--- config.mk ---
export PLATFORM = asap7
export DESIGN_NAME = lsu_ctrl_flat
export DESIGN_NICKNAME = d
export VERILOG_FILES = /design/src/rtl/lsu_ctrl_if.sv /design/src/rtl/lsu_ctrl.sv /design/src/flat_wrapper.sv
export SDC_FILE = /design/constraint.sdc
export NUM_CORES = 1
export LEC_CHECK = 0
export BUFFER_PORTS_ARGS = -buffer_cell BUFx2_ASAP7_75t_R
export CAP_MARGIN = 0
export CORE_MARGIN = 2
export CORE_UTILIZATION = 55
export CORNER = TC
export CTS_CLUSTER_DIAMETER = 25
export CTS_CLUSTER_SIZE = 20
export DETAILED_ROUTE_END_ITERATION = 16
export PLACE_DENSITY = 0.82
export SLEW_MARGIN = 20
export SYNTH_ARGS = -nofsm -noshare
export SYNTH_HDL_FRONTEND = slang
export SYNTH_SLANG_ARGS = --single-unit
--- constraint.sdc ---
# times in ps, capacitances in fF
create_clock -name clk -period 320 [get_ports clk]
set_input_delay 32 -clock clk [delete_from_list [all_inputs] [get_ports clk]]
set_output_delay 32 -clock clk [all_outputs]
set_load 1 [all_outputs]
--- src/rtl/lsu_ctrl_if.sv ---
// ---------------------------------------------------------------------------
// lsu_ctrl_if
// Bundles the execute-stage request/response channel and the data-memory
// channel of the load/store unit.
//   req_*  : request from execute stage (valid/ready handshake)
//   resp_* : one-cycle completion pulse with error flag and load data
//   mem_*  : word-addressed data-memory port (read/write strobes, addr, data)
// Modports:
//   slave  : the load/store unit itself
//   master : the environment (execute stage + data memory)
// ---------------------------------------------------------------------------
interface lsu_ctrl_if #(
    parameter int ADDR_W = 10
);
    logic              req_valid;
    logic              req_ready;
    logic              req_we;
    logic [1:0]        req_size;
    logic              req_sext;
    logic [31:0]       req_addr;
    logic [31:0]       req_wdata;
    logic              resp_valid;
    logic              resp_err;
    logic [31:0]       resp_rdata;
    logic [ADDR_W-1:0] mem_addr;
    logic [31:0]       mem_wdata;
    logic              mem_we;
    logic              mem_re;
    logic [31:0]       mem_rdata;

    modport slave (
        input  req_valid, req_we, req_size, req_sext, req_addr, req_wdata,
        input  mem_rdata,
        output req_ready, resp_valid, resp_err, resp_rdata,
        output mem_addr, mem_wdata, mem_we, mem_re
    );

    modport master (
        output req_valid, req_we, req_size, req_sext, req_addr, req_wdata,
        output mem_rdata,
        input  req_ready, resp_valid, resp_err, resp_rdata,
        input  mem_addr, mem_wdata, mem_we, mem_re
    );
endinterface

--- src/rtl/lsu_ctrl.sv ---
// ---------------------------------------------------------------------------
// lsu_ctrl
// Load/store unit in front of a word-addressed data memory. Takes one
// byte/half/word request at a time, checks alignment and range, selects the
// little-endian lane, performs sub-word stores as read-modify-write and
// returns sign- or zero-extended load data.
// Ports:
//   clk    : system clock, rising edge
//   rst_n  : asynchronous active-low reset
//   bus    : lsu_ctrl_if.slave (request, response and memory channels)
// Timing (edges after the accept edge E0):
//   error      : resp on E0
//   load       : mem_re on E0, resp on E2
//   word store : mem_we on E0, resp on E1
//   sub store  : mem_re on E0, mem_we on E2, resp on E3
// ---------------------------------------------------------------------------
module lsu_ctrl #(
    parameter int ADDR_W = 10
) (
    input  logic        clk,
    input  logic        rst_n,
    lsu_ctrl_if.slave   bus
);

    typedef enum logic [2:0] {
        IDLE    = 3'd0,
        LD_RD   = 3'd1,
        LD_FMT  = 3'd2,
        RMW_RD  = 3'd3,
        RMW_MRG = 3'd4,
        WR      = 3'd5
    } state_t;

    // Registered state and request fields
    state_t            r_state;
    logic [1:0]        r_size;
    logic              r_sext;
    logic [1:0]        r_lane;
    logic [31:0]       r_wdata;
    logic              r_resp_valid;
    logic              r_resp_err;
    logic [31:0]       r_resp_rdata;
    logic [ADDR_W-1:0] r_mem_addr;
    logic [31:0]       r_mem_wdata;
    logic              r_mem_we;
    logic              r_mem_re;

    // Next-state values
    state_t            w_state_nx;
    logic [1:0]        w_size_nx;
    logic              w_sext_nx;
    logic [1:0]        w_lane_nx;
    logic [31:0]       w_wdata_nx;
    logic              w_resp_valid_nx;
    logic              w_resp_err_nx;
    logic [31:0]       w_resp_rdata_nx;
    logic [ADDR_W-1:0] w_mem_addr_nx;
    logic [31:0]       w_mem_wdata_nx;
    logic              w_mem_we_nx;
    logic              w_mem_re_nx;
    logic              w_req_bad;

    // Sign/zero-extended load value from the addressed lane of a memory word
    function automatic logic [31:0] fmt_load(
        input logic [31:0] word,
        input logic [1:0]  size,
        input logic [1:0]  lane,
        input logic        sext
    );
        logic [7:0]  b;
        logic [15:0] h;
        logic [31:0] res;
        b = word[{lane, 3'b000} +: 8];
        h = word[{lane[1], 4'b0000} +: 16];
        case (size)
            2'b00:   res = {{24{sext & b[7]}}, b};
            2'b01:   res = {{16{sext & h[15]}}, h};
            default: res = word;
        endcase
        return res;
    endfunction

    // Memory word with the addressed byte/half lane replaced by store data
    function automatic logic [31:0] merge_store(
        input logic [31:0] word,
        input logic [31:0] wdata,
        input logic [1:0]  size,
        input logic [1:0]  lane
    );
        logic [31:0] res;
        res = word;
        case (size)
            2'b00:   res[{lane, 3'b000} +: 8]     = wdata[7:0];
            2'b01:   res[{lane[1], 4'b0000} +: 16] = wdata[15:0];
            default: res = wdata;
        endcase
        return res;
    endfunction

    // Illegal size, misalignment, or byte address beyond the memory
    function automatic logic req_is_bad(
        input logic [1:0]  size,
        input logic [31:0] addr
    );
        logic bad;
        case (size)
            2'b00:   bad = 1'b0;
            2'b01:   bad = addr[0];
            2'b10:   bad = (addr[1:0] != 2'b00);
            default: bad = 1'b1;
        endcase
        if (addr[31:ADDR_W+2] != {(30-ADDR_W){1'b0}}) begin
            bad = 1'b1;
        end else begin
            bad = bad;
        end
        return bad;
    endfunction

    // Inputs are only looked at in IDLE; everything else is sequenced from latched fields
    always_comb begin
        w_state_nx      = r_state;
        w_size_nx       = r_size;
        w_sext_nx       = r_sext;
        w_lane_nx       = r_lane;
        w_wdata_nx      = r_wdata;
        w_resp_valid_nx = 1'b0;
        w_resp_err_nx   = 1'b0;
        w_resp_rdata_nx = 32'h0000_0000;
        w_mem_addr_nx   = r_mem_addr;
        w_mem_wdata_nx  = r_mem_wdata;
        w_mem_we_nx     = 1'b0;
        w_mem_re_nx     = 1'b0;
        w_req_bad       = req_is_bad(bus.req_size, bus.req_addr);

        case (r_state)
            IDLE: begin
                if (bus.req_valid) begin
                    w_size_nx  = bus.req_size;
                    w_sext_nx  = bus.req_sext;
                    w_lane_nx  = bus.req_addr[1:0];
                    w_wdata_nx = bus.req_wdata;
                    if (w_req_bad) begin
                        // Rejected without touching memory; stay ready
                        w_resp_valid_nx = 1'b1;
                        w_resp_err_nx   = 1'b1;
                    end else if (!bus.req_we) begin
                        w_mem_re_nx   = 1'b1;
                        w_mem_addr_nx = bus.req_addr[ADDR_W+1:2];
                        w_state_nx    = LD_RD;
                    end else if (bus.req_size == 2'b10) begin
                        w_mem_we_nx    = 1'b1;
                        w_mem_addr_nx  = bus.req_addr[ADDR_W+1:2];
                        w_mem_wdata_nx = bus.req_wdata;
                        w_state_nx     = WR;
                    end else begin
                        // Sub-word store: fetch the word first
                        w_mem_re_nx   = 1'b1;
                        w_mem_addr_nx = bus.req_addr[ADDR_W+1:2];
                        w_state_nx    = RMW_RD;
                    end
                end else begin
                    w_state_nx = IDLE;
                end
            end
            LD_RD: begin
                w_state_nx = LD_FMT;
            end
            LD_FMT: begin
                w_resp_valid_nx = 1'b1;
                w_resp_rdata_nx = fmt_load(bus.mem_rdata, r_size, r_lane, r_sext);
                w_state_nx      = IDLE;
            end
            RMW_RD: begin
                w_state_nx = RMW_MRG;
            end
            RMW_MRG: begin
                w_mem_wdata_nx = merge_store(bus.mem_rdata, r_wdata, r_size, r_lane);
                w_mem_we_nx    = 1'b1;
                w_state_nx     = WR;
            end
            WR: begin
                w_resp_valid_nx = 1'b1;
                w_state_nx      = IDLE;
            end
            default: begin
                w_state_nx = IDLE;
            end
        endcase
    end

    // State and registered outputs; reset clears a pending write strobe at once
    always_ff @(posedge clk or negedge rst_n) begin
        if (!rst_n) begin
            r_state      <= IDLE;
            r_size       <= 2'b00;
            r_sext       <= 1'b0;
            r_lane       <= 2'b00;
            r_wdata      <= 32'h0000_0000;
            r_resp_valid <= 1'b0;
            r_resp_err   <= 1'b0;
            r_resp_rdata <= 32'h0000_0000;
            r_mem_addr   <= {ADDR_W{1'b0}};
            r_mem_wdata  <= 32'h0000_0000;
            r_mem_we     <= 1'b0;
            r_mem_re     <= 1'b0;
        end else begin
            r_state      <= w_state_nx;
            r_size       <= w_size_nx;
            r_sext       <= w_sext_nx;
            r_lane       <= w_lane_nx;
            r_wdata      <= w_wdata_nx;
            r_resp_valid <= w_resp_valid_nx;
            r_resp_err   <= w_resp_err_nx;
            r_resp_rdata <= w_resp_rdata_nx;
            r_mem_addr   <= w_mem_addr_nx;
            r_mem_wdata  <= w_mem_wdata_nx;
            r_mem_we     <= w_mem_we_nx;
            r_mem_re     <= w_mem_re_nx;
        end
    end

    assign bus.req_ready  = (r_state == IDLE);
    assign bus.resp_valid = r_resp_valid;
    assign bus.resp_err   = r_resp_err;
    assign bus.resp_rdata = r_resp_rdata;
    assign bus.mem_addr   = r_mem_addr;
    assign bus.mem_wdata  = r_mem_wdata;
    assign bus.mem_we     = r_mem_we;
    assign bus.mem_re     = r_mem_re;

endmodule

--- src/flat_wrapper.sv ---
// flat-port wrapper written by rule: the top's interface ports become plain ports
module lsu_ctrl_flat 
#(
    parameter int ADDR_W = 10
)
  (clk, rst_n, bus_req_valid, bus_req_we, bus_req_size, bus_req_sext, bus_req_addr, bus_req_wdata, bus_mem_rdata, bus_req_ready, bus_resp_valid, bus_resp_err, bus_resp_rdata, bus_mem_addr, bus_mem_wdata, bus_mem_we, bus_mem_re);
  lsu_ctrl_if #(.ADDR_W(ADDR_W)) bus_i ();
  input  logic clk;
  input  logic rst_n;
  input wire logic [$bits(bus_i.req_valid)-1:0] bus_req_valid;
  input wire logic [$bits(bus_i.req_we)-1:0] bus_req_we;
  input wire logic [$bits(bus_i.req_size)-1:0] bus_req_size;
  input wire logic [$bits(bus_i.req_sext)-1:0] bus_req_sext;
  input wire logic [$bits(bus_i.req_addr)-1:0] bus_req_addr;
  input wire logic [$bits(bus_i.req_wdata)-1:0] bus_req_wdata;
  input wire logic [$bits(bus_i.mem_rdata)-1:0] bus_mem_rdata;
  output wire logic [$bits(bus_i.req_ready)-1:0] bus_req_ready;
  output wire logic [$bits(bus_i.resp_valid)-1:0] bus_resp_valid;
  output wire logic [$bits(bus_i.resp_err)-1:0] bus_resp_err;
  output wire logic [$bits(bus_i.resp_rdata)-1:0] bus_resp_rdata;
  output wire logic [$bits(bus_i.mem_addr)-1:0] bus_mem_addr;
  output wire logic [$bits(bus_i.mem_wdata)-1:0] bus_mem_wdata;
  output wire logic [$bits(bus_i.mem_we)-1:0] bus_mem_we;
  output wire logic [$bits(bus_i.mem_re)-1:0] bus_mem_re;
  assign bus_i.req_valid = bus_req_valid;
  assign bus_i.req_we = bus_req_we;
  assign bus_i.req_size = bus_req_size;
  assign bus_i.req_sext = bus_req_sext;
  assign bus_i.req_addr = bus_req_addr;
  assign bus_i.req_wdata = bus_req_wdata;
  assign bus_i.mem_rdata = bus_mem_rdata;
  assign bus_req_ready = bus_i.req_ready;
  assign bus_resp_valid = bus_i.resp_valid;
  assign bus_resp_err = bus_i.resp_err;
  assign bus_resp_rdata = bus_i.resp_rdata;
  assign bus_mem_addr = bus_i.mem_addr;
  assign bus_mem_wdata = bus_i.mem_wdata;
  assign bus_mem_we = bus_i.mem_we;
  assign bus_mem_re = bus_i.mem_re;
  lsu_ctrl #(.ADDR_W(ADDR_W)) u_core (.clk(clk), .rst_n(rst_n), .bus(bus_i));
endmodule
==> impl_metrics.tcl, run 1 <==
set metrics [dict create \
    status "finished clean" \
    coreArea_um2 176 \
    rr_startpoint "u_core.r_state[0]" \
    std_cell_rows 49 \
    cp_max_fo 43 \
    postCtsSetupRepairBufs 0 \
    grt_pass1_vias 7990 \
    p_per_area_nw_per_um2 13300 \
    routed_via_density 7.03 \
    numCtsBuffers 17 \
    worstSetupEndpointType "flip-flop" \
    regArea_um2 44.7 \
    ant_nets 0 \
    io_pins 182 \
    nFillCells 799 \
    finalCritPeriodShare 0.962 \
    seq_area_frac_synth 0.450 \
    crit_required_ps 383 \
    rsz0062_at_grt "false" \
    synthCells 718 \
    clkLatencyLatePin_ps 87 \
    cts-root-buf "BUFx4" \
    drtIter0Drc 211 \
    yosys.area.top_type "DFFASRHQNx1" \
    slew_headroom 0.536 \
    synth_area_leaders "DFFASRHQNx1, AO21x1, AND2x2" \
    cp-start-kind "flip-flop" \
    hold_buffers 123 \
    finalCriticalPeriod_ps 308 \
    cts_resized 0 \
    grt_usage 0.111 \
    grt_max_degree 53 \
    tritoncts "built" \
    syn_area_per_cell_um2 0.138 \
    hpwl_um 2000 \
    start_util 0.563 \
    port_buffers 181 \
    synth_seq_cells 118 \
    cts_buffer_depth 2 \
    grt_pass1_wl_um 4310 \
    worst_pin_slew_ps 148 \
    p_leak_nw 101 \
    reg2reg_depth 7 \
    finalSetupViolations 0 \
    h-tree-depth 4 \
    syn_area_um2 99.4 \
    syn2layout_area_growth_pct 34.5 \
    wl_per_cell_um 2.28 \
    drc 0 \
    cts.sinks 118 \
    multiInputGateArea_um2 45.2 \
    yosys_warnings 1 \
    synth.top_cell.area_share 0.450 \
    route.final.wire_length_um 2860 \
    netlist-cell-type-count 32 \
    via_count 8816 \
    max_freq_mhz 3250 \
    fin_hold_ws_ps 2.14 \
    drv_slew 0 \
    ir_drop_uv 4430 \
    antenna_cells 0 \
    die_h_um 17.4 \
    drtPass1Iterations 4 \
    nNetsFinal 1246 \
    die_area_um2 304 \
    place_congestion 0.599 \
    clk_pin_slew_ps 16 \
    fin_skew_ps 8.41 \
    endpoint "u_core.bus.mem_wdata[7]" \
    critPathLaunch "u_core.r_state[0]" \
    drive_above_1_share 0.454 \
    critical_path_class "flip-flop to flip-flop" \
    cp.arrival_ps 370 \
    r2r-end "u_core.bus.mem_wdata[7]" \
    die_w_um 17.4 \
    fin_util 0.757 \
    final.setup.tns_ps 0 \
    hold_class "input pin to flip-flop" \
    overflow 0 \
    mostFrequentLayoutCells "BUFx2, DFFASRHQNx1, TIEHIx1, INVx1, AO21x1" \
    reg2reg_slack_ps 12 \
    layout_commonest_cell "BUFx2" \
    maxCapViolations 0 \
    hold_violations 0 \
]
==> worst max-delay path, stage by stage (launching register included) <==
cell and delay (ps):
DFFASRHQNx1 72, BUFx3 31, NAND2x1 15, NOR2x1 17, BUFx6f 36, AND4x1 42, AOI21x1 14, AO32x1 26
==> registers in the layout, indices dropped and copies added, names as in the netlist <==
register               count
u_core.bus.resp_err        1
u_core.bus.mem_we          1
u_core.bus.mem_addr       10
u_core.r_lane              2
u_core.bus.resp_rdata     32
u_core.bus.mem_wdata      32
u_core.bus.resp_valid      1
u_core.bus.mem_re          1
u_core.r_wdata            32
u_core.r_sext              1
u_core.r_size              2
u_core.r_state             3
==> cell type report <==
type                       instances  share of cell area
inverter                         108              0.0354
tie                              118              0.0386
clock inverter                    10             0.00611
tap                               98              0.0214
multi-input combinational        434               0.338
sequential                       118               0.335
timing repair buffer             346               0.194
clock buffer                      22              0.0322
==> cell usage after synthesis <==
master / number
AND2x2: 63
AND3x1: 26
AND3x4: 1
AND4x1: 6
AO211x2: 8
AO21x1: 90
AO221x1: 16
AO222x2: 7
AO31x2: 1
AO32x1: 32
AOI211x1: 1
AOI21x1: 11
BUFx12f: 1
BUFx2: 45
BUFx3: 7
BUFx6f: 4
DFFASRHQNx1: 118
INVx1: 107
INVx2: 1
NAND2x1: 17
NAND2x2: 2
NOR2x1: 28
NOR3x1: 2
OA211x2: 12
OA21x2: 47
OA22x2: 1
OAI21x1: 24
OAI22x1: 9
OR2x2: 4
OR3x1: 12
OR4x1: 14
TIEHIx1: 1
==> worst min path at each step <==
stage	start	end	slack [ps]	depth (start not counted)
global placement	bus_req_we	u_core.bus.mem_re	50	2
global route	bus_req_addr[4]	u_core.bus.mem_addr[2]	0.1	4
floorplan	rst_n	u_core.bus.mem_addr[0]	11	0
detailed placement	bus_req_we	u_core.bus.mem_re	50	2
CTS	bus_mem_rdata[27]	u_core.bus.resp_rdata[27]	0.2	3
finish	bus_req_wdata[8]	u_core.r_wdata[8]	2	4
==> per-stage QoR <==
step	total power [mW]	cell area [µm²]	std cells	setup WS (ps)
after global routing	1.83	134	1254	5.41
final	1.78	134	1254	12.1
after CTS	1.76	133	1242	21.7
after floorplan	1.08	105	835	42.0
after global placement	1.25	119	1087	26.1
after detailed placement	1.25	119	1087	20.5
==> routing by layer <==
metal | up-vias | track usage | wire length, µm
M7 | - | 0 | 0
M5 | 2 | 0.0371 | 147
M1 | 3220 | - | -
M3 | 885 | 0.222 | 1370
M6 | 0 | 0 | 0
M4 | 132 | 0.0452 | 462
M2 | 4577 | 0.239 | 877
==> where the power goes <==
group          internal (mW)  switching, mW
clock                  0.289          0.194
sequential             0.498         0.0603
combinational          0.342          0.394
==> logic make-up after synthesis <==
family                 synth area share
other                          0.000440
DFF                               0.450
buffers and inverters            0.0953
and+or+nand+nor                   0.161
AOI/OAI and AO/OA                 0.293
Note: power is estimated with default switching activity, not from simulation.
==> inputs of run 2 (changes only) <==
Settings changed: CORE_MARGIN 2 to 0.5.
==> run 2 against run 1 <==
Net effect: combinational power decreased by 3%; final cell count down 1.7%; core utilization fell by 1.0 points; wire length down 13%; via count fell by 1.2%; global-route usage grew 3.5 points; die area is 31% lower; first-iteration DRC count up 56%; count of clock-buffer cells in the layout is 5 higher.
==> impl_metrics.tcl, run 2 (synthesis results as in run 1) <==
set metrics [dict create \
    status "finished clean" \
    m3_length_um 1250 \
    hold_violations 0 \
    worst_pin_slew_ps 163 \
    wl_per_cell_um 2.02 \
    final_cells 1233 \
    overflow 0 \
    ir_drop_uv 4150 \
    fin_hold_ws_ps 4.18 \
    cts_buffer_depth 2 \
    fin_skew_ps 5.49 \
    hold_buffers 117 \
    finalCriticalPeriod_ps 296 \
    grt_pass1_wl_um 3900 \
    min_from "bus_req_wdata[13]" \
    via_count 8708 \
    die_area_um2 209 \
    syn2layout_area_growth_pct 33.2 \
    p_per_area_nw_per_um2 13300 \
    rr_startpoint "u_core.r_lane[0]" \
    drc 0 \
    layout_commonest_cell "BUFx2" \
    die_h_um 14.4 \
    nNetsFinal 1225 \
    drive_above_1_share 0.444 \
    worstSetupEndpointType "flip-flop" \
    finalCritPeriodShare 0.924 \
    ant_nets 0 \
    std_cell_rows 49 \
    maxCapViolations 0 \
    final_area_um2 132 \
    slew_headroom 0.490 \
    p_leak_nw 99.6 \
    route.final.wire_length_um 2490 \
    cts-root-buf "BUFx4" \
    postCtsSetupRepairBufs 0 \
    cts_resized 0 \
    rsz0062_at_grt "false" \
    post-place-cells 1082 \
    drtPass1Iterations 6 \
    drv_slew 0 \
    drtIter0Drc 330 \
    grt_usage 0.146 \
    cp.arrival_ps 370 \
    grt_pass1_vias 8048 \
    cp_max_fo 15 \
    max_freq_mhz 3380 \
    clkLatencyLatePin_ps 84 \
    place_congestion 0.563 \
    start_util 0.561 \
    critPathLaunch "u_core.r_lane[0]" \
    tritoncts "built" \
    grt_max_degree 53 \
    final.setup.tns_ps 0 \
    die_w_um 14.4 \
    cp-start-kind "flip-flop" \
    hold_class "input pin to flip-flop" \
    place_area_um2 118 \
    clk_pin_slew_ps 15 \
    numCtsBuffers 17 \
    routed_via_density 7.06 \
    nFillCells 860 \
    port_buffers 181 \
    h-tree-depth 4 \
    antenna_cells 0 \
    io_pins 182 \
    coreArea_um2 177 \
    route.m4.wl_um 406 \
    cts.sinks 118 \
    mostFrequentLayoutCells "BUFx2, DFFASRHQNx1, TIEHIx1, INVx1, AO21x1" \
    finalSetupViolations 0 \
    hpwl_um 1680 \
    critical_path_class "flip-flop to flip-flop" \
    m2_length_um 738 \
    crit_required_ps 394 \
]
==> run 2: worst paths after layout <==
| check | endpoint | slack (ps) | cells after the start |
|---|---|---|---|
| max reg2reg | u_core.bus.resp_rdata[1] | 24 | 5 |
| min in group asynchronous | u_core.r_state[2] | 8 | 4 |
| max in group asynchronous | u_core.bus.mem_wdata[13] | 242 | 4 |
| max | u_core.bus.resp_rdata[1] | 24 | 5 |
| min | u_core.r_wdata[13] | 4 | 4 |
| min reg2reg | u_core.bus.mem_wdata[22] | 69 | 2 |
==> run 2: final cells by class <==
cell class / instances / area [µm²] / share of cell area
clock buffer: 27 / 4.93 / 0.0372
clock inverter: 5 / 0.379 / 0.00286
inverter: 108 / 4.74 / 0.0358
multi-input combinational: 434 / 45.2 / 0.341
sequential: 118 / 44.7 / 0.338
tap: 98 / 2.86 / 0.0216
tie: 118 / 5.16 / 0.0390
timing repair buffer: 325 / 24.4 / 0.184
==> run 2: power by group <==
part,internal [mW],switching [mW],total (mW)
Combinational,0.329,0.388,0.717
Clock,0.316,0.182,0.498
Sequential,0.498,0.0533,0.551
==> run 2: metrics by stage <==
| stage | util | total power [mW] | worst slack (ps) |
|---|---|---|---|
| 6_report | 0.747 | 1.77 | 24.2 |
| 5_1_grt | 0.747 | 1.82 | 14.3 |
| 4_1_cts | 0.746 | 1.76 | 28.0 |
| 3_5_place_dp | 0.668 | 1.24 | 31.9 |
| 3_3_place_gp | 0.668 | 1.23 | 38.2 |
| 2_1_floorplan | - | 1.08 | 42.0 |
==> run 2: worst max-delay path, stage by stage (launching register included) <==
cell and delay (ps):
DFFASRHQNx1 60, INVx1 46, AO21x1 59, NAND2x2 44, AO222x2 53, AND2x2 20
==> run 2: layer usage <==
layer  track usage  vias up  share of wire
M6               0        0              0
M2           0.337     4534           0.30
M3           0.301      882           0.50
M5          0.0416        0          0.037
M7               0        -              0
M4          0.0397      114           0.16
M1               -     3178              -
==> inputs of run 3 (changes only) <==
--- a/config.mk
+++ b/config.mk
@@ -15,2 +15,3 @@
 export DETAILED_ROUTE_END_ITERATION = 16
+export MAX_ROUTING_LAYER = M5
 export PLACE_DENSITY = 0.82
==> constraint.sdc (replaced) <==
# times in ps, capacitances in fF
create_clock -name clk -period 320 [get_ports clk]
set_input_delay 16 -clock clk [delete_from_list [all_inputs] [get_ports clk]]
set_output_delay 16 -clock clk [all_outputs]
set_load 1 [all_outputs]
==> run 3 against run 2 <==
Net effect: fmax shrank 6.0%; register-to-register slack lost 19 ps; first-iteration DRC count shrank 18%; cell area grew 5.0%.
==> impl_metrics.tcl, run 3 (synthesis results as in run 1) <==
set metrics [dict create \
    p_sw_mw 0.651 \
    grt_pass1_vias 8478 \
    reg2reg_depth 4 \
    drtPass1Iterations 5 \
    cp_max_fo 10 \
    place_area_um2 118 \
    io_pins 182 \
    hold_depth 4 \
    maxCapViolations 0 \
    grt_pass1_wl_um 4220 \
    clkLatencyLatePin_ps 86 \
    combPwrFrac 0.420 \
    postCtsSetupRepairBufs 0 \
    coreArea_um2 177 \
    routed_via_density 7.00 \
    worstSetupEndpointType "flip-flop" \
    cp.arrival_ps 391 \
    max_freq_mhz 3180 \
    m2_length_um 817 \
    final_cells 1324 \
    wl_per_cell_um 2.06 \
    cp-start-kind "flip-flop" \
    grt_usage 0.206 \
    m3_length_um 1400 \
    cts-root-buf "BUFx4" \
    cts.sinks 118 \
    switching_share 0.360 \
    rsz0062_at_grt "false" \
    min_delay_worst_endpoint "u_core.bus.resp_rdata[26]" \
    h-tree-depth 4 \
    drtIter0Drc 272 \
    nNetsFinal 1316 \
    p_per_area_nw_per_um2 13000 \
    hpwl_um 1700 \
    cts_buffer_depth 2 \
    drv_slew 0 \
    drc 0 \
    die_area_um2 209 \
    final_area_um2 139 \
    std_cell_rows 49 \
    tritoncts "built" \
    grt_max_degree 53 \
    drive_above_1_share 0.485 \
    status "finished clean" \
    route.final.wire_length_um 2730 \
    ir_drop_uv 3890 \
    finalCritPeriodShare 0.984 \
    syn2layout_area_growth_pct 39.8 \
    die_w_um 14.4 \
    route.m4.wl_um 420 \
    overflow 0 \
    ant_nets 0 \
    internal_power_mw 1.16 \
    fin_util 0.784 \
    hold_class "input pin to flip-flop" \
    critical_path_class "flip-flop to flip-flop" \
    r2r-end "u_core.bus.resp_rdata[3]" \
    layout_commonest_cell "BUFx2" \
    reg2reg_slack_ps 5 \
    mostFrequentLayoutCells "BUFx2, DFFASRHQNx1, TIEHIx1, INVx1, AO21x1" \
    hold_violations 0 \
    port_buffers 181 \
    slew_headroom 0.361 \
    rr_startpoint "u_core.r_size[0]" \
    clk_pin_slew_ps 14 \
    p_seq_frac 0.307 \
    power.share.clock 0.273 \
    antenna_cells 0 \
    post-place-cells 1082 \
    start_util 0.561 \
    numCtsBuffers 17 \
    via_count 9263 \
    fin_skew_ps 7.77 \
    final.setup.tns_ps 0 \
    die_h_um 14.4 \
    worst_pin_slew_ps 205 \
    crit_required_ps 397 \
    min_from "bus_mem_rdata[26]" \
    place_congestion 0.648 \
    p_leak_nw 107 \
    finalCriticalPeriod_ps 315 \
    finalSetupViolations 0 \
]
-- run 3: changes by cell type in the layout (fill, tap and decap cells not counted) --
cell / delta
BUFx4f: +1
BUFx2: +88
INVx5: +2
BUFx10: -2
INVx4: +2
BUFx3: -2
BUFx6f: +2
-- run 3: how the worst max path moves through the flow --
stage / slack [ps] / end / cells past startpoint / start
6_report: 5 / u_core.bus.resp_rdata[3] / 4 / u_core.r_size[0]
4_1_cts: 11 / u_core.bus.mem_wdata[9] / 7 / u_core.r_lane[1]
3_5_place_dp: 19 / u_core.bus.resp_rdata[2] / 4 / u_core.r_size[0]
5_1_grt: 0.6 / u_core.bus.resp_rdata[3] / 4 / u_core.r_size[0]
3_3_place_gp: 25 / u_core.bus.resp_rdata[3] / 4 / u_core.r_size[0]
2_1_floorplan: 42 / u_core.bus.mem_addr[0] / 7 / u_core.r_state[2]
-- run 3: per-layer routing --
| layer | track usage | up-vias | share of wire |
|---|---|---|---|
| M5 | 0.0393 | 0 | 0.033 |
| M4 | 0.0504 | 125 | 0.15 |
| M7 | - | - | 0 |
| M2 | 0.354 | 4799 | 0.30 |
| M3 | 0.331 | 979 | 0.51 |
| M1 | - | 3360 | - |
| M6 | - | 0 | 0 |
-- run 3: stage by stage --
stage	hold slack [ps]	setup WS (ps)	power, mW
after global placement	33.5	24.7	1.23
after detailed placement	33.8	19.1	1.24
after floorplan	-5.16	42.0	1.08
after CTS	0.191	10.5	1.79
after global routing	0.00738	0.591	1.86
final	1.94	5.28	1.81
-- run 3: area by class of cell --
| class | instances | area [µm²] |
|---|---|---|
| Clock buffer | 23 | 4.51 |
| Tie cell | 118 | 5.16 |
| Inverter | 108 | 4.74 |
| Fill cell | 763 | 38.2 |
| Tap cell | 98 | 2.86 |
| Clock inverter | 9 | 0.758 |
| Sequential cell | 118 | 44.7 |
| Timing Repair Buffer | 416 | 31.1 |
| Multi-Input combinational cell | 434 | 45.2 |
-- run 3: worst max-delay path, stage by stage (launching register included) --
cell and delay, ps:
DFFASRHQNx1 91, NAND2x1 83, NOR2x1 53, AO222x2 55
AND2x2 21
-- run 3: power by group through the flow --
stage                     Sequential [mW]  Combinational (mW)  Clock [mW]
after floorplan                     0.549               0.535           0
final                               0.555               0.761       0.495
after CTS                           0.554               0.741       0.493
after global routing                0.559               0.788       0.512
after global placement              0.559               0.672           0
after detailed placement            0.561               0.677           0
-- run 3: repair_timing --
| action | in CTS | in global routing |
|---|---|---|
| resized for setup | 0 | 2 |
| hold endpoints to repair | 158 | 15 |
| setup endpoints to repair | 0 | 8 |
| hold buffers | 198 | 12 |
